[config.mk]
export PLATFORM = ihp-sg13g2
export DESIGN_NAME = axi_rd_burst_sched
export DESIGN_NICKNAME = d
export VERILOG_FILES = /design/src/rtl/axi_rd_pkg.sv /design/src/rtl/burst_len_fifo.sv /design/src/rtl/axi_rd_burst_sched.sv
export SDC_FILE = /design/constraint.sdc
export NUM_CORES = 1
export LEC_CHECK = 0
export BUFFER_PORTS_ARGS = -buffer_cell sg13g2_buf_2
export CAP_MARGIN = 20
export CORE_MARGIN = 20
export CORE_UTILIZATION = 58
export DETAILED_ROUTE_END_ITERATION = 6
export GPL_ROUTABILITY_DRIVEN = 1
export PLACE_DENSITY_LB_ADDON = 0.15
export SETUP_SLACK_MARGIN = 0.02
export SLEW_MARGIN = 20
export SYNTH_ARGS = -nofsm -noshare
export SYNTH_HDL_FRONTEND = slang
export SYNTH_HIERARCHICAL = 1
export SYNTH_SLANG_ARGS = --single-unit
[constraint.sdc]
create_clock -name M_AXI_ACLK -period 3.3 [get_ports M_AXI_ACLK]
set_clock_uncertainty 0.05 [all_clocks]
set_input_delay 0.165 -clock M_AXI_ACLK [delete_from_list [all_inputs] [get_ports M_AXI_ACLK]]
set_output_delay 0.165 -clock M_AXI_ACLK [all_outputs]
set_load 0.1 [all_outputs]
[src/rtl/axi_rd_pkg.sv]
// rtl/axi_rd_pkg.sv - shared types and constants for the AXI read burst scheduler
package axi_rd_pkg;

    typedef enum logic [1:0] {
        OKAY   = 2'b00,
        EXOKAY = 2'b01,
        SLVERR = 2'b10,
        DECERR = 2'b11
    } rresp_t;

    typedef enum logic [1:0] {
        IDLE,
        ISSUE,
        DRAIN,
        FINISH
    } state_t;

    localparam logic [1:0] BURST_INCR = 2'b01;
    localparam int         AXI_4KB    = 4096;

    function automatic logic [12:0] min13(input logic [12:0] a, input logic [12:0] b);
        return (a < b) ? a : b;
    endfunction

endpackage

[src/rtl/burst_len_fifo.sv]
// rtl/burst_len_fifo.sv - small synchronous FIFO of issued burst lengths
module burst_len_fifo #(
    parameter int DEPTH = 4,
    parameter int WIDTH = 9
) (
    input  logic             clk_i,
    input  logic             rst_ni,
    input  logic             push_i,
    input  logic [WIDTH-1:0] data_i,
    input  logic             pop_i,
    output logic [WIDTH-1:0] data_o,
    output logic             full_o,
    output logic             empty_o
);
    localparam int PTR_W = (DEPTH > 1) ? $clog2(DEPTH) : 1;
    localparam int CNT_W = $clog2(DEPTH + 1);

    logic [WIDTH-1:0] mem_q [DEPTH];
    logic [PTR_W-1:0] wr_ptr_q;
    logic [PTR_W-1:0] rd_ptr_q;
    logic [CNT_W-1:0] count_q;
    logic             do_push;
    logic             do_pop;

    function automatic logic [PTR_W-1:0] ptr_inc(input logic [PTR_W-1:0] p);
        return (p == PTR_W'(DEPTH - 1)) ? '0 : p + PTR_W'(1);
    endfunction

    assign full_o  = (count_q == CNT_W'(DEPTH));
    assign empty_o = (count_q == '0);
    assign data_o  = mem_q[rd_ptr_q];
    assign do_pop  = pop_i && !empty_o;
    // A full FIFO still accepts a push when the head leaves in the same cycle.
    assign do_push = push_i && (!full_o || do_pop);

    always_ff @(posedge clk_i) begin
        if (do_push) begin
            mem_q[wr_ptr_q] <= data_i;
        end
    end

    always_ff @(posedge clk_i or negedge rst_ni) begin
        if (!rst_ni) begin
            wr_ptr_q <= '0;
            rd_ptr_q <= '0;
            count_q  <= '0;
        end else begin
            if (do_push) begin
                wr_ptr_q <= ptr_inc(wr_ptr_q);
            end
            if (do_pop) begin
                rd_ptr_q <= ptr_inc(rd_ptr_q);
            end
            case ({do_push, do_pop})
                2'b10:   count_q <= count_q + CNT_W'(1);
                2'b01:   count_q <= count_q - CNT_W'(1);
                default: count_q <= count_q;
            endcase
        end
    end

endmodule

[src/rtl/axi_rd_burst_sched.sv]
// rtl/axi_rd_burst_sched.sv - splits a read descriptor into 4 KB-safe AXI4 INCR bursts
module axi_rd_burst_sched
    import axi_rd_pkg::*;
#(
    parameter int C_M_AXI_BURST_LEN  = 256,
    parameter int C_M_AXI_ID_WIDTH   = 1,
    parameter int C_M_AXI_ADDR_WIDTH = 32,
    parameter int C_M_AXI_DATA_WIDTH = 16,
    parameter int CMD_BEATS_WIDTH    = 16,
    parameter int MAX_OUTSTANDING    = 4
) (
    input  logic                          M_AXI_ACLK,
    input  logic                          M_AXI_ARESETN,
    input  logic                          CMD_VALID,
    output logic                          CMD_READY,
    input  logic [C_M_AXI_ADDR_WIDTH-1:0] CMD_ADDR,
    input  logic [CMD_BEATS_WIDTH-1:0]    CMD_BEATS,
    output logic                          BUSY,
    output logic                          DONE,
    output logic                          ERROR,
    output logic [C_M_AXI_ID_WIDTH-1:0]   M_AXI_ARID,
    output logic [C_M_AXI_ADDR_WIDTH-1:0] M_AXI_ARADDR,
    output logic [7:0]                    M_AXI_ARLEN,
    output logic [2:0]                    M_AXI_ARSIZE,
    output logic [1:0]                    M_AXI_ARBURST,
    output logic                          M_AXI_ARLOCK,
    output logic [3:0]                    M_AXI_ARCACHE,
    output logic [2:0]                    M_AXI_ARPROT,
    output logic [3:0]                    M_AXI_ARQOS,
    output logic                          M_AXI_ARVALID,
    input  logic                          M_AXI_ARREADY,
    input  logic [C_M_AXI_ID_WIDTH-1:0]   M_AXI_RID,
    input  logic [C_M_AXI_DATA_WIDTH-1:0] M_AXI_RDATA,
    input  logic [1:0]                    M_AXI_RRESP,
    input  logic                          M_AXI_RLAST,
    input  logic                          M_AXI_RVALID,
    output logic                          M_AXI_RREADY,
    output logic [C_M_AXI_DATA_WIDTH-1:0] DOUT_DATA,
    output logic                          DOUT_VALID,
    input  logic                          DOUT_READY,
    output logic                          DOUT_LAST
);
    localparam int          BYTES     = C_M_AXI_DATA_WIDTH / 8;
    localparam int          SIZE_LOG2 = $clog2(BYTES);
    localparam int          OUT_W     = $clog2(MAX_OUTSTANDING + 1);
    localparam int          AW        = C_M_AXI_ADDR_WIDTH;
    localparam int          BW        = CMD_BEATS_WIDTH;
    localparam logic [12:0] BURST_MAX = 13'(C_M_AXI_BURST_LEN);

    state_t            state_q;
    logic [AW-1:0]     addr_q;
    logic [BW-1:0]     remaining_q;
    logic [BW-1:0]     rx_left_q;
    logic [OUT_W-1:0]  outstanding_q;
    logic [8:0]        beat_cnt_q;
    logic [8:0]        len_q;
    logic              arvalid_q;
    logic [AW-1:0]     araddr_q;
    logic [7:0]        arlen_q;
    logic              cmd_ready_q;
    logic              busy_q;
    logic              done_q;
    logic              error_q;

    logic [12:0] room_beats;
    logic [12:0] rem_cap;
    logic [12:0] len_calc;
    logic        ar_hs;
    logic        r_hs;
    logic        r_gate;
    logic        burst_end;
    logic        issue_go;
    logic        misaligned;
    logic        cmd_accept;
    logic [8:0]  fifo_head;
    logic        fifo_full;
    logic        fifo_empty;
    logic        rid_unused;

    assign rid_unused = ^M_AXI_RID;

    // Beats left before the next 4 KB page, kept in 13 bits so a full page (2048+) fits.
    assign room_beats = (13'(AXI_4KB) - {1'b0, addr_q[11:0]}) / 13'(BYTES);
    assign rem_cap    = (remaining_q > BW'(C_M_AXI_BURST_LEN)) ? BURST_MAX : 13'(remaining_q);
    assign len_calc   = min13(rem_cap, room_beats);

    assign misaligned = (CMD_ADDR & AW'(BYTES - 1)) != '0;
    assign cmd_accept = CMD_VALID && cmd_ready_q;
    assign ar_hs      = arvalid_q && M_AXI_ARREADY;
    assign r_gate     = (outstanding_q != '0);
    assign r_hs       = M_AXI_RVALID && M_AXI_RREADY;
    assign burst_end  = !fifo_empty && (beat_cnt_q == fifo_head - 9'd1);
    assign issue_go   = (state_q == ISSUE) && !arvalid_q && (remaining_q != '0)
                        && (outstanding_q < OUT_W'(MAX_OUTSTANDING)) && !fifo_full;

    assign CMD_READY     = cmd_ready_q;
    assign BUSY          = busy_q;
    assign DONE          = done_q;
    assign ERROR         = error_q;
    assign M_AXI_ARID    = '0;
    assign M_AXI_ARADDR  = araddr_q;
    assign M_AXI_ARLEN   = arlen_q;
    assign M_AXI_ARSIZE  = 3'(SIZE_LOG2);
    assign M_AXI_ARBURST = BURST_INCR;
    assign M_AXI_ARLOCK  = 1'b0;
    assign M_AXI_ARCACHE = 4'b0011;
    assign M_AXI_ARPROT  = 3'b000;
    assign M_AXI_ARQOS   = 4'b0000;
    assign M_AXI_ARVALID = arvalid_q;

    // Beats are only taken while a burst is known to be in flight.
    assign M_AXI_RREADY = DOUT_READY && r_gate;
    assign DOUT_VALID   = M_AXI_RVALID && r_gate;
    assign DOUT_DATA    = M_AXI_RDATA;
    assign DOUT_LAST    = r_gate && (rx_left_q == BW'(1));

    burst_len_fifo #(
        .DEPTH (MAX_OUTSTANDING),
        .WIDTH (9)
    ) u_len_fifo (
        .clk_i   (M_AXI_ACLK),
        .rst_ni  (M_AXI_ARESETN),
        .push_i  (ar_hs),
        .data_i  (len_q),
        .pop_i   (r_hs && burst_end),
        .data_o  (fifo_head),
        .full_o  (fifo_full),
        .empty_o (fifo_empty)
    );

    always_ff @(posedge M_AXI_ACLK or negedge M_AXI_ARESETN) begin
        if (!M_AXI_ARESETN) begin
            state_q       <= IDLE;
            addr_q        <= '0;
            remaining_q   <= '0;
            rx_left_q     <= '0;
            outstanding_q <= '0;
            beat_cnt_q    <= '0;
            len_q         <= '0;
            arvalid_q     <= 1'b0;
            araddr_q      <= '0;
            arlen_q       <= '0;
            cmd_ready_q   <= 1'b0;
            busy_q        <= 1'b0;
            done_q        <= 1'b0;
            error_q       <= 1'b0;
        end else begin
            done_q <= 1'b0;

            if (ar_hs) begin
                arvalid_q   <= 1'b0;
                addr_q      <= addr_q + AW'(len_q) * AW'(BYTES);
                remaining_q <= remaining_q - BW'(len_q);
            end

            // The burst ends on the beat count; RLAST is only checked against it.
            if (r_hs) begin
                rx_left_q  <= rx_left_q - BW'(1);
                beat_cnt_q <= burst_end ? 9'd0 : beat_cnt_q + 9'd1;
                if ((M_AXI_RLAST != burst_end) || (rresp_t'(M_AXI_RRESP) != OKAY)) begin
                    error_q <= 1'b1;
                end
            end

            case ({ar_hs, r_hs && burst_end})
                2'b10:   outstanding_q <= outstanding_q + OUT_W'(1);
                2'b01:   outstanding_q <= outstanding_q - OUT_W'(1);
                default: outstanding_q <= outstanding_q;
            endcase

            case (state_q)
                IDLE: begin
                    cmd_ready_q <= 1'b1;
                    if (cmd_accept) begin
                        cmd_ready_q <= 1'b0;
                        busy_q      <= 1'b1;
                        error_q     <= misaligned;
                        addr_q      <= CMD_ADDR;
                        remaining_q <= CMD_BEATS;
                        rx_left_q   <= CMD_BEATS;
                        beat_cnt_q  <= '0;
                        state_q     <= ((CMD_BEATS == '0) || misaligned) ? FINISH : ISSUE;
                    end
                end
                ISSUE: begin
                    if (issue_go) begin
                        araddr_q  <= addr_q;
                        arlen_q   <= 8'(len_calc - 13'd1);
                        len_q     <= 9'(len_calc);
                        arvalid_q <= 1'b1;
                    end else if (!arvalid_q && (remaining_q == '0)) begin
                        state_q <= DRAIN;
                    end
                end
                DRAIN: begin
                    if (outstanding_q == '0) begin
                        state_q <= FINISH;
                    end
                end
                FINISH: begin
                    done_q      <= 1'b1;
                    busy_q      <= 1'b0;
                    cmd_ready_q <= 1'b1;
                    state_q     <= IDLE;
                end
                default: state_q <= IDLE;
            endcase
        end
    end

endmodule
-- Word level (Yosys, flattened, before mapping)
Memory sizes are Yosys's and may differ from the RTL's.
Index checks and enable logic that the tools add are counted.
- bits in registers: 139
- latch bits: 0
- bits in writable memories: 36
- memory bits (read-only): 0
- input bits: 74
- output and inout port bits: 82
- word-level logic and storage cells: 125
- memories: 1
- $add $sub $neg: 13
- $mul: 0
- div/mod/pow operators: 0
- $lt $le $gt $ge: 3
- equal/unequal tests: 17
- shift-type cells: 0
- multiplexer cells: 39
- bitwise logic cells: 0
- reduce and logical (&&, ||, !) cells: 35
- memories (name ; words ; width ; rd ports ; clocked after Yosys merged registers in ; wr ports ; RTL line ; source):
    u_len_fifo.mem_q ; 4 ; 9 ; 1 ; 0 ; 1 ; burst_len_fifo.sv:18 ; logic [WIDTH-1:0] mem_q [DEPTH];
- operator list (kind ; count):
    16-bit two-way mux ; 6
    32-bit two-way mux ; 3
    9-bit two-way mux ; 5
    32-bit by 10-bit adder with 32-bit output ; 1
    16-bit zero test ; 2
    16-bit by 1-bit == test with 1-bit output (second input constant) ; 1
    16-bit by 9-bit > comparator with 1-bit output (second input constant) ; 1
    16-bit nonzero test ; 1
    16-bit by 1-bit subtractor with 16-bit output (second input constant) ; 1
    16-bit by 9-bit subtractor with 16-bit output ; 1
    1-bit logical AND ; 15
    2-bit two-way mux ; 7
    13-bit by 12-bit less-than comparator with 1-bit output ; 1
    13-bit two-way mux ; 1
    13-bit by 12-bit subtractor with 13-bit output (first input constant) ; 1
    2-bit == test (second input constant) ; 6
    1-bit two-way mux ; 12
    3-bit case mux with 2 select lines ; 2
    9-bit by 1-bit adder with 9-bit output (second input constant) ; 1
    9-bit == test ; 1
    9-bit by 1-bit subtractor with 9-bit output (second input constant) ; 1
    2-bit case mux with 4 select lines ; 1
    2-bit nonzero test ; 4
    8-bit by 1-bit subtractor with 8-bit output (second input constant) ; 1
    17 further kinds ; 31

-- Depth between registers and ports, before layout
Gate-level depths: netlist (run 1).
An unclocked memory read counts as a cell.
- depth after elaboration: 10
- mapped depth: 15
- mapped depth without buffers: 11

-- Modules after synthesis
The synthesis (run 1) kept the hierarchy.
- by module, submodules not included (module ; times used ; cells an instance ; area each (um^2) ; sequential area each (um^2)):
    axi_rd_burst_sched ; 1 ; 942 ; 14787.2 ; 6466.5
    burst_len_fifo ; 1 ; 136 ; 3621.5 ; 2106.5

-- Least setup slack after synthesis (run 1)
No wires, ideal clock.
- kind: reg-to-reg
- from: register u_len_fifo.rd_ptr_q[0]
- to: memory u_len_fifo.mem_q[2][3]
- library setup time: 0.122 ns
- arrival time: 2.272 ns
- required time: 3.128 ns
- setup slack: 0.856 ns
- cell stages (with the launch flop): 14
- buffers on the path: 2
- clock period less this slack: 2.444 ns
- cells stage by stage: dfrbpq_1 buf_2 mux4_1 nor4_1 nand2_1 or2_1 mux2_1 nand4_1 nor2_2 nor2b_2 nand2_2 and4_1 buf_8 mux2_1
- word-level cells in the longest chain between the ends: 10
- ends and longest elaborated chain (what ; RTL line ; source):
    from (decl) ; burst_len_fifo.sv:20 ; logic [PTR_W-1:0] rd_ptr_q;
    from (signal assigned) ; burst_len_fifo.sv:52 ; rd_ptr_q <= ptr_inc(rd_ptr_q);
    memory 4 x 9 bit ; n/a ;
    named net fifo_head[1] ; axi_rd_burst_sched.sv:75 ; logic [8:0] fifo_head;
    9-bit by 1-bit subtractor with 9-bit output ; axi_rd_burst_sched.sv:92 ; assign burst_end = !fifo_empty && (beat_cnt_q == fifo_head - 9'd1);
    9-bit == test ; axi_rd_burst_sched.sv:92 ;
    1-bit logical AND ; axi_rd_burst_sched.sv:92 ;
    1-bit logical AND ; axi_rd_burst_sched.sv:125 ; .pop_i (r_hs && burst_end),
    1-bit logical AND ; burst_len_fifo.sv:32 ; assign do_pop = pop_i && !empty_o;
    1-bit logical OR ; burst_len_fifo.sv:34 ; assign do_push = push_i && (!full_o || do_pop);
    1-bit logical AND ; burst_len_fifo.sv:34 ;
    1-bit two-way mux ; burst_len_fifo.sv:37 ; if (do_push) begin
    1-bit two-way mux (implied by the code) ; burst_len_fifo.sv:38 ; mem_q[wr_ptr_q] <= data_i;
    to (decl) ; burst_len_fifo.sv:18 ;
The timed path passes the listed nets, and every way through them passes these cells.

-- Final worst setup path (run 1)
- from: register u_len_fifo.rd_ptr_q[0]
- to: memory u_len_fifo.mem_q[2][4]
The elaborated chain is that of the path after synthesis.

==> impl_metrics.sql, run 1 <==
INSERT INTO impl_metrics (metric_group, metric, value, unit) VALUES
('status', 'status', 'complete, but fails checks', ''),
('status', 'failed_checks', 'fanout limit', ''),
('global_route', 'first_pass_grt_wire_length', '55.45', 'mm'),
('place', 'placed_cells_incl_taps', '1215', ''),
('synthesis', 'yosys.cell_count.top_type', 'sg13g2_dfrbpq_1', ''),
('synthesis', 'synthDominantAreaCellType', 'sg13g2_dfrbpq_1', ''),
('place', 'finalWeightedCongestion', '0.5559', ''),
('sta', 'grt_setup_unrepaired', 'no', ''),
('sta', 'hold_ws', '61.02', 'ps'),
('sta', 'slew_violations', '0', ''),
('clock_tree', 'cts_buffers', '49', ''),
('detailed_routing', 'ant_nets', '0', ''),
('detailed_routing', 'drcViolationCount', '0', ''),
('layout', 'area_growth', '17.63', '%'),
('sta', 'worstMarginPinSlew', '515.5', 'ps'),
('layout', 'instances_no_fill', '1329', ''),
('synthesis', 'synth_top_area_share', '46.57', '%'),
('pwr', 'p_comb_share', '34.6', '%'),
('detailed_routing', 'initialDrtViolationCount', '465', ''),
('global_route', 'grt.total_usage', '9.904', '%'),
('clock_tree', 'cts_tree', 'built', ''),
('clock_tree', 'cts_buffer_depth', '3', ''),
('place', 'dp_hpwl', '26.67', 'mm'),
('job', 'max_cap_viol_count', '0', ''),
('setup_path', 'critPathKind', 'reg2reg', ''),
('floorplanning', 'floorplan.initialDensity', '59.61', '%'),
('synthesis', 'postSynthAreaPerCell', '17.08', 'um2'),
('sta', 'fanout_violations', '1', ''),
('pwr', 'internal_power', '6.950', 'mW'),
('layout', 'fraction_of_final_layout_cells_sized_beyond_drive_strength_1', '13.62', '%'),
('pwr', 'switching_share', '33.86', '%'),
('floorplanning', 'die_area', '47590', 'um2'),
('place', 'placement.setup.worst_slack', '424.4', 'ps'),
('synthesis', 'ys_types', '44', ''),
('layout', 'diodes', '0', ''),
('floorplanning', 'chipHeight', '218.2', 'um'),
('place', 'port_buffers', '104', ''),
('sta', 'final.period_utilization', '86.93', '%'),
('sta', 'setup_slack', '431.3', 'ps'),
('detailed_routing', 'route.vias.total', '8141', ''),
('min_path', 'holdCritPathClass', 'in2reg', ''),
('synthesis', 'mappedNetlistArea', '18410', 'um2'),
('floorplanning', 'floorplan.rows', '46', ''),
('synthesis', 'synthesis.yosys.warnings', '4', ''),
('floorplanning', 'horizontal_die_dimension', '218.2', 'um'),
('detailed_routing', 'wire_per_inst', '26.62', 'um'),
('pwr', 'p_per_area', '485.4', 'nW/um2'),
('detailed_routing', 'routed_wl', '35.38', 'mm'),
('pwr', 'share_seq_of_total_power', '44.9', '%'),
('layout', 'post-route-cell-area', '21650', 'um2'),
('setup_path', 'path_max_fanout', '8', ''),
('sta', 'achievable_frequency', '348.6', 'MHz'),
('sta', 'min_period', '2869', 'ps'),
('clock_tree', 'clock-sinks', '175', ''),
('synthesis', 'synth_top_cells_by_count', 'sg13g2_dfrbpq_1, sg13g2_nor2_1, sg13g2_a21oi_1', ''),
('sta', 'final-setup-viol-count', '0', ''),
('clock_tree', 'clkTransAtPathRegs', '30', 'ps'),
('synthesis', 'postSynth.topFlopCell', 'sg13g2_dfrbpq_1', ''),
('pwr', 'leakagePower', '730.7', 'nW'),
('pwr', 'worst_ir_drop_vdd', '0.006354', 'V'),
('synthesis', 'yosys-top-cells-area', 'sg13g2_dfrbpq_1, sg13g2_mux2_1, sg13g2_xnor2_1, sg13g2_a21oi_1, sg13g2_nor2_1', ''),
('synthesis', 'seq_area_frac_synth', '46.57', '%'),
('floorplanning', 'tap_cells', '0', ''),
('pwr', 'switching_power', '3.559', 'mW'),
('global_route', 'first_global_vias', '8371', ''),
('clock_tree', 'ctsRootBufferMaster', 'sg13g2_buf_8', ''),
('synthesis', 'cells_after_synthesis', '1078', ''),
('setup_path', 'critical_path_launch_point_type', 'flip-flop', ''),
('detailed_routing', 'route.detailed.vias_per_inst', '6.126', ''),
('global_route', 'grt_overflow', '0', ''),
('clock_tree', 'clkLatencyLatePin', '370', 'ps');
-- power by group through the flow --
stage | clock, mW | sequential (mW) | combinational (mW)
6_report | 2.15 | 4.72 | 3.64
5_1_grt | 2.27 | 4.82 | 3.94
4_1_cts | 2.17 | 4.72 | 3.64
3_5_place_dp | 0 | 4.74 | 3.59
3_3_place_gp | 0 | 4.73 | 3.53
2_1_floorplan | 0 | 5.41 | 2.25
-- cell usage in the layout (no fill, tap or decap), types with 16 or more instances in the layout --
cell type | synthesis | layout
sg13g2_a21oi_1 | 102 | 102
sg13g2_and2_1 | 20 | 20
sg13g2_buf_1 | 71 | 89
sg13g2_buf_16 | 2 | 16
sg13g2_buf_2 | 19 | 106
sg13g2_buf_8 | 12 | 33
sg13g2_dfrbpq_1 | 175 | 175
sg13g2_dlygate4sd3_1 | 0 | 50
sg13g2_inv_1 | 31 | 46
sg13g2_mux2_1 | 73 | 73
sg13g2_nand2_1 | 71 | 71
sg13g2_nand3_1 | 31 | 31
sg13g2_nor2_1 | 115 | 115
sg13g2_nor2b_1 | 20 | 20
sg13g2_nor3_1 | 34 | 34
sg13g2_o21ai_1 | 45 | 45
sg13g2_tiehi | 2 | 40
sg13g2_xnor2_1 | 70 | 70
sg13g2_xor2_1 | 44 | 44
-- critical path, stage by stage, from the launching register on --
cell and delay, ps:
sg13g2_dfrbpq_1 380, sg13g2_mux4_1 350, sg13g2_nor4_1 330, sg13g2_nand2_1 160, sg13g2_or2_1 140, sg13g2_mux2_1 130
sg13g2_nand4_1 300, sg13g2_nor2_2 130, sg13g2_nor2b_2 60, sg13g2_nand2_2 50, sg13g2_and4_1 180, sg13g2_buf_1 260
sg13g2_mux2_1 220
-- metrics by stage --
stage | util (%) | power, mW
after floorplan | - | 7.657
after global placement | 62.34 | 8.261
after detailed placement | 62.34 | 8.328
after CTS | 70.12 | 10.54
after global routing | 70.12 | 11.03
final | 70.12 | 10.51
-- metal layers --
layer	global-route usage, %	up-vias	wire length (um)
Metal5	0	-	13
Metal4	0.07382	2	905
Metal3	15.82	171	15660
Metal2	24.70	3742	18800
Metal1	-	4226	-
-- state kept, by name, summed over array words and instances, names as in the netlist --
signal,count
BUSY,1
CMD_READY,1
DONE,1
ERROR,1
M_AXI_ARADDR,32
M_AXI_ARLEN,8
M_AXI_ARVALID,1
addr_q,32
beat_cnt_q,9
len_q,9
outstanding_q,3
remaining_q,16
rx_left_q,16
state_q,2
u_len_fifo/count_q,3
u_len_fifo/mem_q,36
u_len_fifo/rd_ptr_q,2
u_len_fifo/wr_ptr_q,2
-- final timing paths --
check,start,to,slack [ps],depth (start not counted)
worst max register to register,u_len_fifo/rd_ptr_q[0]$_DFFE_PN0P_,u_len_fifo/mem_q[2][4]$_DFFE_PP_,430,12
min in group asynchronous,M_AXI_ARESETN,addr_q[14]$_DFF_PN0_,350,2
worst min-delay path,CMD_VALID,state_q[1]$_DFFE_PN0P_,60,5
max in group asynchronous,M_AXI_ARESETN,M_AXI_ARLEN[5]$_DFFE_PN0P_,1950,6
worst max-delay path,u_len_fifo/rd_ptr_q[0]$_DFFE_PN0P_,u_len_fifo/mem_q[2][4]$_DFFE_PP_,430,12
worst min register to register,M_AXI_ARLEN[6]$_DFFE_PN0P_,M_AXI_ARLEN[6]$_DFFE_PN0P_,230,2
-- repair_timing --
action	4_1_cts	5_1_grt
endpoints found under the hold margin	70	0
hold buffers	50	0
endpoints found under the setup margin	0	0
-- layout make-up --
cell class	count	area, um2
Tie cell	54	391.9
Sequential cell	175	8573
Clock buffer	49	1504
Timing Repair Buffer	245	2424
Inverter	32	176.0
Clock inverter	15	81.65
Multi-Input combinational cell	759	8504
Fill cell	1414	9226
-- logic make-up (layout without fill, tap and decap cells) --
| family | after synthesis | after routing | share of synthesized area, % |
|---|---|---|---|
| DFF | 175 | 175 | 46.57 |
| muxes | 83 | 83 | 9.166 |
| xor gates and xnor gates | 114 | 114 | 8.989 |
| AOI/OAI and AO/OA | 183 | 183 | 9.845 |
| buffers and inverters | 141 | 341 | 7.116 |
| other | 3 | 54 | 0.1183 |
| and+or+nand+nor | 379 | 379 | 18.19 |
(Power assumes the default switching activity.)
==> inputs of run 2 (changes only) <==
--- a/config.mk
+++ b/config.mk
@@ -8,7 +8,8 @@
 export BUFFER_PORTS_ARGS = -buffer_cell sg13g2_buf_2
 export CAP_MARGIN = 20
 export CORE_MARGIN = 20
-export CORE_UTILIZATION = 58
+export CORE_UTILIZATION = 59
+export CTS_BUF_LIST = sg13g2_buf_4 sg13g2_buf_8
 export DETAILED_ROUTE_END_ITERATION = 6
 export GPL_ROUTABILITY_DRIVEN = 1
 export PLACE_DENSITY_LB_ADDON = 0.15
==> run 2 against run 1 <==
The flow still finishes with violations (fanout limit). Sequential share of layout area is 1.2 points higher. First-iteration DRC count down 25%. Final cell count down 1.1%. Non-clock buffer count down 14. Sequential power about the same.
==> impl_metrics.sql, run 2 (synthesis gave the netlist of run 1 again) <==
INSERT INTO impl_metrics (metric_group, metric, value, unit) VALUES
('detailed_routing', 'drt-pass1-iter-count', '6', ''),
('global_route', 'antenna_found_initial', '0', ''),
('pwr', 'leakagePower', '743.7', 'nW'),
('min_path', 'hold_start', 'CMD_BEATS[9]', ''),
('sta', 'final-setup-viol-count', '0', ''),
('layout', 'final_common_cell', 'sg13g2_dfrbpq_1', ''),
('floorplanning', 'floorplan.initialDensity', '60.10', '%'),
('place', 'dp_hpwl', '26.61', 'mm'),
('job', 'max_cap_viol_count', '0', ''),
('global_route', 'grt_overflow', '0', ''),
('floorplanning', 'horizontal_die_dimension', '216.6', 'um'),
('place', 'port_buffers', '104', ''),
('clock_tree', 'cts_resized', '0', ''),
('status', 'status', 'complete, but fails checks', ''),
('layout', 'diodes', '0', ''),
('layout', 'fraction_of_final_layout_cells_sized_beyond_drive_strength_1', '13.69', '%'),
('global_route', 'first_pass_grt_wire_length', '54.05', 'mm'),
('floorplanning', 'ios', '156', ''),
('place', 'placement.setup.worst_slack', '325.2', 'ps'),
('status', 'failed_checks', 'fanout limit', ''),
('sta', 'worstMarginPinSlew', '407.0', 'ps'),
('layout', 'regMostFlops', 'u_len_fifo/mem_q', ''),
('setup_path', 'rr_startpoint', 'u_len_fifo/rd_ptr_q[0]$_DFFE_PN0P_', ''),
('setup_path', 'path_max_fanout', '8', ''),
('sta', 'setup_slack', '321.3', 'ps'),
('clock_tree', 'ctsHtreeMaxLevel', '5', ''),
('sta', 'grt_setup_unrepaired', 'no', ''),
('layout', 'post-route-cell-area', '21040', 'um2'),
('clock_tree', 'cts_tree', 'built', ''),
('detailed_routing', 'wire_per_inst', '25.89', 'um'),
('sta', 'slew_violations', '0', ''),
('clock_tree', 'cts_setup_buffers', '0', ''),
('detailed_routing', 'route.detailed.vias_per_inst', '6.105', ''),
('clock_tree', 'cts_buffers', '49', ''),
('setup_path', 'critPathKind', 'reg2reg', ''),
('place', 'dpl_cell_area', '19280', 'um2'),
('setup_path', 'cp.required', '3430', 'ps'),
('detailed_routing', 'ant_nets', '0', ''),
('min_path', 'min_to', 'remaining_q[9]$_DFF_PN0_', ''),
('detailed_routing', 'route.vias.total', '8028', ''),
('clock_tree', 'clkTransAtPathRegs', '30', 'ps'),
('global_route', 'grt.total_usage', '9.646', '%'),
('clock_tree', 'clkLatencyLatePin', '310', 'ps'),
('layout', 'final_cell_mix', 'sg13g2_dfrbpq_1, sg13g2_nor2_1, sg13g2_buf_2', ''),
('floorplanning', 'core_region_area', '30630', 'um2'),
('pwr', 'p_per_area', '478.9', 'nW/um2'),
('setup_path', 'regToRegEndpoint', 'u_len_fifo/mem_q[1][3]$_DFFE_PP_', ''),
('place', 'placed_cells_incl_taps', '1219', ''),
('floorplanning', 'floorplan.rows', '46', ''),
('setup_path', 'critical_path_launch_point_type', 'flip-flop', ''),
('pwr', 'worst_ir_drop_vdd', '0.004175', 'V'),
('pwr', 'finalPower', '10.08', 'mW'),
('sta', 'fanout_violations', '1', ''),
('floorplanning', 'chipHeight', '216.6', 'um'),
('setup_path', 'rrSetupSlack', '320', 'ps'),
('layout', 'largest_register_ff_count', '36', ''),
('detailed_routing', 'routed_wl', '34.05', 'mm'),
('sta', 'min_period', '2979', 'ps'),
('floorplanning', 'tap_cells', '0', ''),
('min_path', 'holdCritPathClass', 'in2reg', ''),
('setup_path', 'arrival', '3110', 'ps'),
('clock_tree', 'cts_buffer_depth', '3', ''),
('sta', 'final.period_utilization', '90.26', '%'),
('layout', 'design.final.nets', '1376', ''),
('global_route', 'largest_net_degree_at_the_start_of_global_routing', '17', ''),
('detailed_routing', 'initialDrtViolationCount', '348', ''),
('detailed_routing', 'drcViolationCount', '0', ''),
('place', 'finalWeightedCongestion', '0.5490', ''),
('floorplanning', 'die_area', '46930', 'um2'),
('layout', 'nFillCells', '1398', ''),
('min_path', 'min_delay_path_depth', '3', ''),
('layout', 'instances_no_fill', '1315', ''),
('clock_tree', 'ctsRootBufferMaster', 'sg13g2_buf_8', ''),
('sta', 'achievable_frequency', '335.7', 'MHz'),
('setup_path', 'cp_endpoint_kind', 'flip-flop', ''),
('setup_path', 'reg2regPathDepth', '12', ''),
('sta', 'max-slew-margin-rel', '83.77', '%'),
('sta', 'totalNegativeSetupSlack', '0', 'ps'),
('clock_tree', 'clock-sinks', '175', ''),
('global_route', 'first_global_vias', '8194', ''),
('sta', 'hold_violations', '0', ''),
('layout', 'area_growth', '14.29', '%');
[run 2: cell types whose count changed in the layout (fill, tap and decap cells not counted), sizes merged]
cell,delta
dlygate4sd3,-18
buf,+4
[run 2: layout make-up]
type	instances	area (um2)	share of cell area [%]
inverter	32	176.0	0.8365
sequential	175	8573	40.75
clock inverter	15	81.65	0.3881
clock buffer	49	1156	5.493
multi-input combinational	759	8504	40.42
tie	54	391.9	1.863
timing repair buffer	231	2157	10.25
[run 2: worst max path at each step]
stage                                             from                          endpoint  slack [ps]  cells after the start
floorplan           u_len_fifo/rd_ptr_q[0]$_DFFE_PN0P_  u_len_fifo/mem_q[2][3]$_DFFE_PP_         860                     13
finish              u_len_fifo/rd_ptr_q[0]$_DFFE_PN0P_  u_len_fifo/mem_q[1][3]$_DFFE_PP_         320                     12
global route        u_len_fifo/rd_ptr_q[0]$_DFFE_PN0P_  u_len_fifo/mem_q[1][0]$_DFFE_PP_          30                     12
detailed placement  u_len_fifo/rd_ptr_q[0]$_DFFE_PN0P_  u_len_fifo/mem_q[1][6]$_DFFE_PP_         330                     12
CTS                 u_len_fifo/rd_ptr_q[0]$_DFFE_PN0P_  u_len_fifo/mem_q[1][6]$_DFFE_PP_         300                     12
global placement    u_len_fifo/rd_ptr_q[0]$_DFFE_PN0P_  u_len_fifo/mem_q[1][7]$_DFFE_PP_         420                     12
[run 2: report_power, final]
group / switching [mW] / total, mW / internal, mW
sequential: 0.553 / 4.72 / 4.17
clock: 0.633 / 1.73 / 1.10
combinational: 2.30 / 3.62 / 1.33
[run 2: timing repair]
item,in CTS,in global routing
hold buffers,32,0
setup endpoints to repair,0,0
endpoints found under the hold margin,32,0
[run 2: critical path, cell delays in order, from the launching register on]
cell             delay (ps)
sg13g2_dfrbpq_1         370
sg13g2_mux4_1           350
sg13g2_nor4_1           330
sg13g2_nand2_1          160
sg13g2_or2_1            140
sg13g2_mux2_1           140
sg13g2_nand4_1          250
sg13g2_nor2_2           250
sg13g2_nor2b_2           90
sg13g2_a21oi_2          100
sg13g2_nor2b_2          130
sg13g2_buf_1            260
sg13g2_mux2_1           230
[run 2: metal layers]
metal	track usage, %	wire, um	share of wire, %
Metal5	0	16	0.047
Metal4	0.03737	897	2.6
Metal3	15.50	15080	44
Metal2	23.97	18050	53
[run 2: stage by stage]
step | hold WS [ps] | utilization (%)
5_1_grt | 7.828 | 68.69
6_report | 26.73 | 68.69
3_3_place_gp | 221.6 | 62.94
3_5_place_dp | 226.8 | 62.94
2_1_floorplan | 188.8 | -
4_1_cts | 13.53 | 68.69
==> inputs of run 3 (changes only) <==
--- a/config.mk
+++ b/config.mk
@@ -7,8 +7,10 @@
 export LEC_CHECK = 0
 export BUFFER_PORTS_ARGS = -buffer_cell sg13g2_buf_2
 export CAP_MARGIN = 20
+export CELL_PAD_IN_SITES_DETAIL_PLACEMENT = 0
+export CELL_PAD_IN_SITES_GLOBAL_PLACEMENT = 1
 export CORE_MARGIN = 20
-export CORE_UTILIZATION = 59
+export CORE_UTILIZATION = 48
 export CTS_BUF_LIST = sg13g2_buf_4 sg13g2_buf_8
 export DETAILED_ROUTE_END_ITERATION = 6
 export GPL_ROUTABILITY_DRIVEN = 1
==> run 3 against run 2 <==
Maximum frequency rose by 7.5%. Global-route usage shrank 1.1 points. Critical endpoint is now u_len_fifo/mem_q[3][5]$_DFFE_PP_. Clock power barely moved. Combinational power about the same. Total power is essentially flat. The run still ends with fanout limit unresolved. Sequential cell count is the same.
==> impl_metrics.sql, run 3 (synthesis gave the netlist of run 1 again) <==
INSERT INTO impl_metrics (metric_group, metric, value, unit) VALUES
('layout', 'post-route-cell-area', '21040', 'um2'),
('global_route', 'antenna_found_initial', '0', ''),
('min_path', 'hold_start', 'CMD_ADDR[2]', ''),
('sta', 'slew_violations', '0', ''),
('sta', 'worstMarginPinSlew', '454.3', 'ps'),
('layout', 'design.final.nets', '1376', ''),
('layout', 'nFillCells', '2088', ''),
('setup_path', 'cp.required', '3430', 'ps'),
('setup_path', 'rr_startpoint', 'u_len_fifo/rd_ptr_q[0]$_DFFE_PN0P_', ''),
('detailed_routing', 'metal4_wirelength', '688', 'um'),
('place', 'dpl_cell_area', '19280', 'um2'),
('place', 'dp_hpwl', '27.74', 'mm'),
('setup_path', 'critical_path_launch_point_type', 'flip-flop', ''),
('sta', 'setup_slack', '529.5', 'ps'),
('detailed_routing', 'wire_per_inst', '27.16', 'um'),
('pwr', 'switching_share', '34.61', '%'),
('clock_tree', 'cts_buffers', '49', ''),
('sta', 'totalNegativeSetupSlack', '0', 'ps'),
('layout', 'diodes', '0', ''),
('setup_path', 'path_max_fanout', '8', ''),
('clock_tree', 'cts_tree', 'built', ''),
('sta', 'final.period_utilization', '83.95', '%'),
('floorplanning', 'tap_cells', '0', ''),
('detailed_routing', 'drt-pass1-iter-count', '4', ''),
('global_route', 'largest_net_degree_at_the_start_of_global_routing', '17', ''),
('pwr', 'worst_ir_drop_vdd', '0.009250', 'V'),
('pwr', 'leakagePower', '1153', 'nW'),
('layout', 'area_growth', '14.31', '%'),
('sta', 'achievable_frequency', '360.9', 'MHz'),
('detailed_routing', 'ant_nets', '0', ''),
('floorplanning', 'ios', '156', ''),
('global_route', 'first_global_vias', '8236', ''),
('detailed_routing', 'initialDrtViolationCount', '469', ''),
('min_path', 'min_delay_path_depth', '3', ''),
('layout', 'fraction_of_final_layout_cells_sized_beyond_drive_strength_1', '13.84', '%'),
('pwr', 'switching_power', '3.489', 'mW'),
('pwr', 'p_comb_share', '35.9', '%'),
('global_route', 'grt_overflow', '0', ''),
('floorplanning', 'floorplan.rows', '51', ''),
('clock_tree', 'clkTransAtPathRegs', '30', 'ps'),
('layout', 'regMostFlops', 'u_len_fifo/mem_q', ''),
('detailed_routing', 'routed_wl', '35.72', 'mm'),
('clock_tree', 'cts_buffer_depth', '3', ''),
('detailed_routing', 'wl_metal3', '16.50', 'mm'),
('floorplanning', 'die_area', '55620', 'um2'),
('detailed_routing', 'route.detailed.vias_per_inst', '5.985', ''),
('layout', 'largest_register_ff_count', '36', ''),
('detailed_routing', 'drcViolationCount', '0', ''),
('pwr', 'internal_power', '6.592', 'mW'),
('layout', 'multi_input_area', '8504', 'um2'),
('detailed_routing', 'wl_metal2', '18.53', 'mm'),
('status', 'status', 'complete, but fails checks', ''),
('sta', 'hold_violations', '0', ''),
('place', 'port_buffers', '104', ''),
('pwr', 'share_seq_of_total_power', '46.8', '%'),
('clock_tree', 'clkLatencyLatePin', '310', 'ps'),
('clock_tree', 'cts_setup_buffers', '0', ''),
('sta', 'final-setup-viol-count', '0', ''),
('setup_path', 'cp_endpoint_kind', 'flip-flop', ''),
('sta', 'fanout_violations', '1', ''),
('place', 'finalWeightedCongestion', '0.5343', ''),
('status', 'failed_checks', 'fanout limit', ''),
('floorplanning', 'floorplan.initialDensity', '48.88', '%'),
('clock_tree', 'ctsHtreeMaxLevel', '5', ''),
('clock_tree', 'clock-sinks', '175', ''),
('floorplanning', 'horizontal_die_dimension', '235.8', 'um'),
('detailed_routing', 'route.vias.total', '7870', ''),
('sta', 'grt_setup_unrepaired', 'no', ''),
('sta', 'max-slew-margin-rel', '81.88', '%'),
('setup_path', 'critPathKind', 'reg2reg', ''),
('clock_tree', 'ctsRootBufferMaster', 'sg13g2_buf_8', ''),
('layout', 'sequential_area', '8573', 'um2'),
('place', 'placement.setup.worst_slack', '481.6', 'ps'),
('layout', 'final_common_cell', 'sg13g2_dfrbpq_1', ''),
('setup_path', 'startpoint', 'u_len_fifo/rd_ptr_q[0]$_DFFE_PN0P_', ''),
('floorplanning', 'chipHeight', '235.8', 'um'),
('setup_path', 'arrival', '2900', 'ps'),
('floorplanning', 'core_region_area', '37660', 'um2'),
('detailed_routing', 'top_layer_reached_by_signal_wires', 'Metal4', ''),
('layout', 'final_cell_mix', 'sg13g2_dfrbpq_1, sg13g2_nor2_1, sg13g2_buf_2', ''),
('setup_path', 'reg2regPathDepth', '12', ''),
('pwr', 'p_per_area', '479.1', 'nW/um2'),
('pwr', 'p_clk_share', '17.3', '%'),
('global_route', 'first_pass_grt_wire_length', '55.22', 'mm'),
('min_path', 'holdCritPathClass', 'in2reg', ''),
('global_route', 'grt.total_usage', '8.534', '%'),
('sta', 'min_period', '2770', 'ps'),
('job', 'max_cap_viol_count', '0', '');
-- run 3: cell types whose count changed in the layout (fill, tap and decap cells not counted) --
cell	delta
sg13g2_buf_1	-2
sg13g2_buf_2	+2
-- run 3: worst paths after layout --
| kind | endpoint | slack, ps |
|---|---|---|
| worst max-delay path | u_len_fifo/mem_q[3][5]$_DFFE_PP_ | 530 |
| worst min-delay path | addr_q[2]$_DFF_PN0_ | 20 |
| worst max register to register | u_len_fifo/mem_q[3][5]$_DFFE_PP_ | 530 |
| worst min register to register | M_AXI_ARLEN[6]$_DFFE_PN0P_ | 230 |
| max in group asynchronous | len_q[6]$_DFFE_PN0P_ | 2160 |
| min in group asynchronous | addr_q[15]$_DFF_PN0_ | 60 |
-- run 3: timing repair --
| action | in CTS | in global routing |
|---|---|---|
| hold buffers | 31 | 1 |
| endpoints found under the hold margin | 31 | 1 |
| resized for setup | 0 | 0 |
-- run 3: cell type report --
cell class	count	share of cell area (%)
clock buffers	49	5.492
tie cells	54	1.862
clock inverters	15	0.3880
inverters	32	0.8364
multi-input cells	759	40.41
repair buffers	231	10.27
flip-flops and latches	175	40.74
-- run 3: critical path, cell delays in order (launching register included) --
cell and delay (ps):
sg13g2_dfrbpq_1 390, sg13g2_mux4_1 360, sg13g2_nor4_1 350, sg13g2_nand2_1 160
sg13g2_or2_1 140, sg13g2_mux2_1 130, sg13g2_nand4_1 190, sg13g2_nor2_2 110
sg13g2_nor2b_2 60, sg13g2_a21oi_2 110, sg13g2_and2_1 130, sg13g2_buf_1 250
sg13g2_mux2_1 220
-- run 3: stage by stage --
step / util [%] / std cells / hold slack, ps / power (mW)
final: 55.88 / 1315 / 19.17 / 10.08
after global routing: 55.88 / 1315 / 0.2719 / 10.62
after CTS: 55.83 / 1314 / 1.993 / 10.15
after detailed placement: 51.20 / 1219 / 226.7 / 8.360
after global placement: 51.20 / 1219 / 221.4 / 8.319
after floorplan: - / 1129 / 188.8 / 7.657
-- run 3: power groups by stage --
stage	Clock, mW	Sequential [mW]	Combinational, mW
2_1_floorplan	0	5.41	2.25
3_3_place_gp	0	4.74	3.58
3_5_place_dp	0	4.75	3.61
4_1_cts	1.77	4.73	3.64
5_1_grt	1.87	4.82	3.94
6_report	1.75	4.72	3.62
-- run 3: layer usage --
metal / up-vias / GRT usage (%)
Metal2: 3584 / 20.16
Metal4: 0 / 0.02369
Metal3: 97 / 14.52
Metal1: 4189 / -
Metal5: - / 0
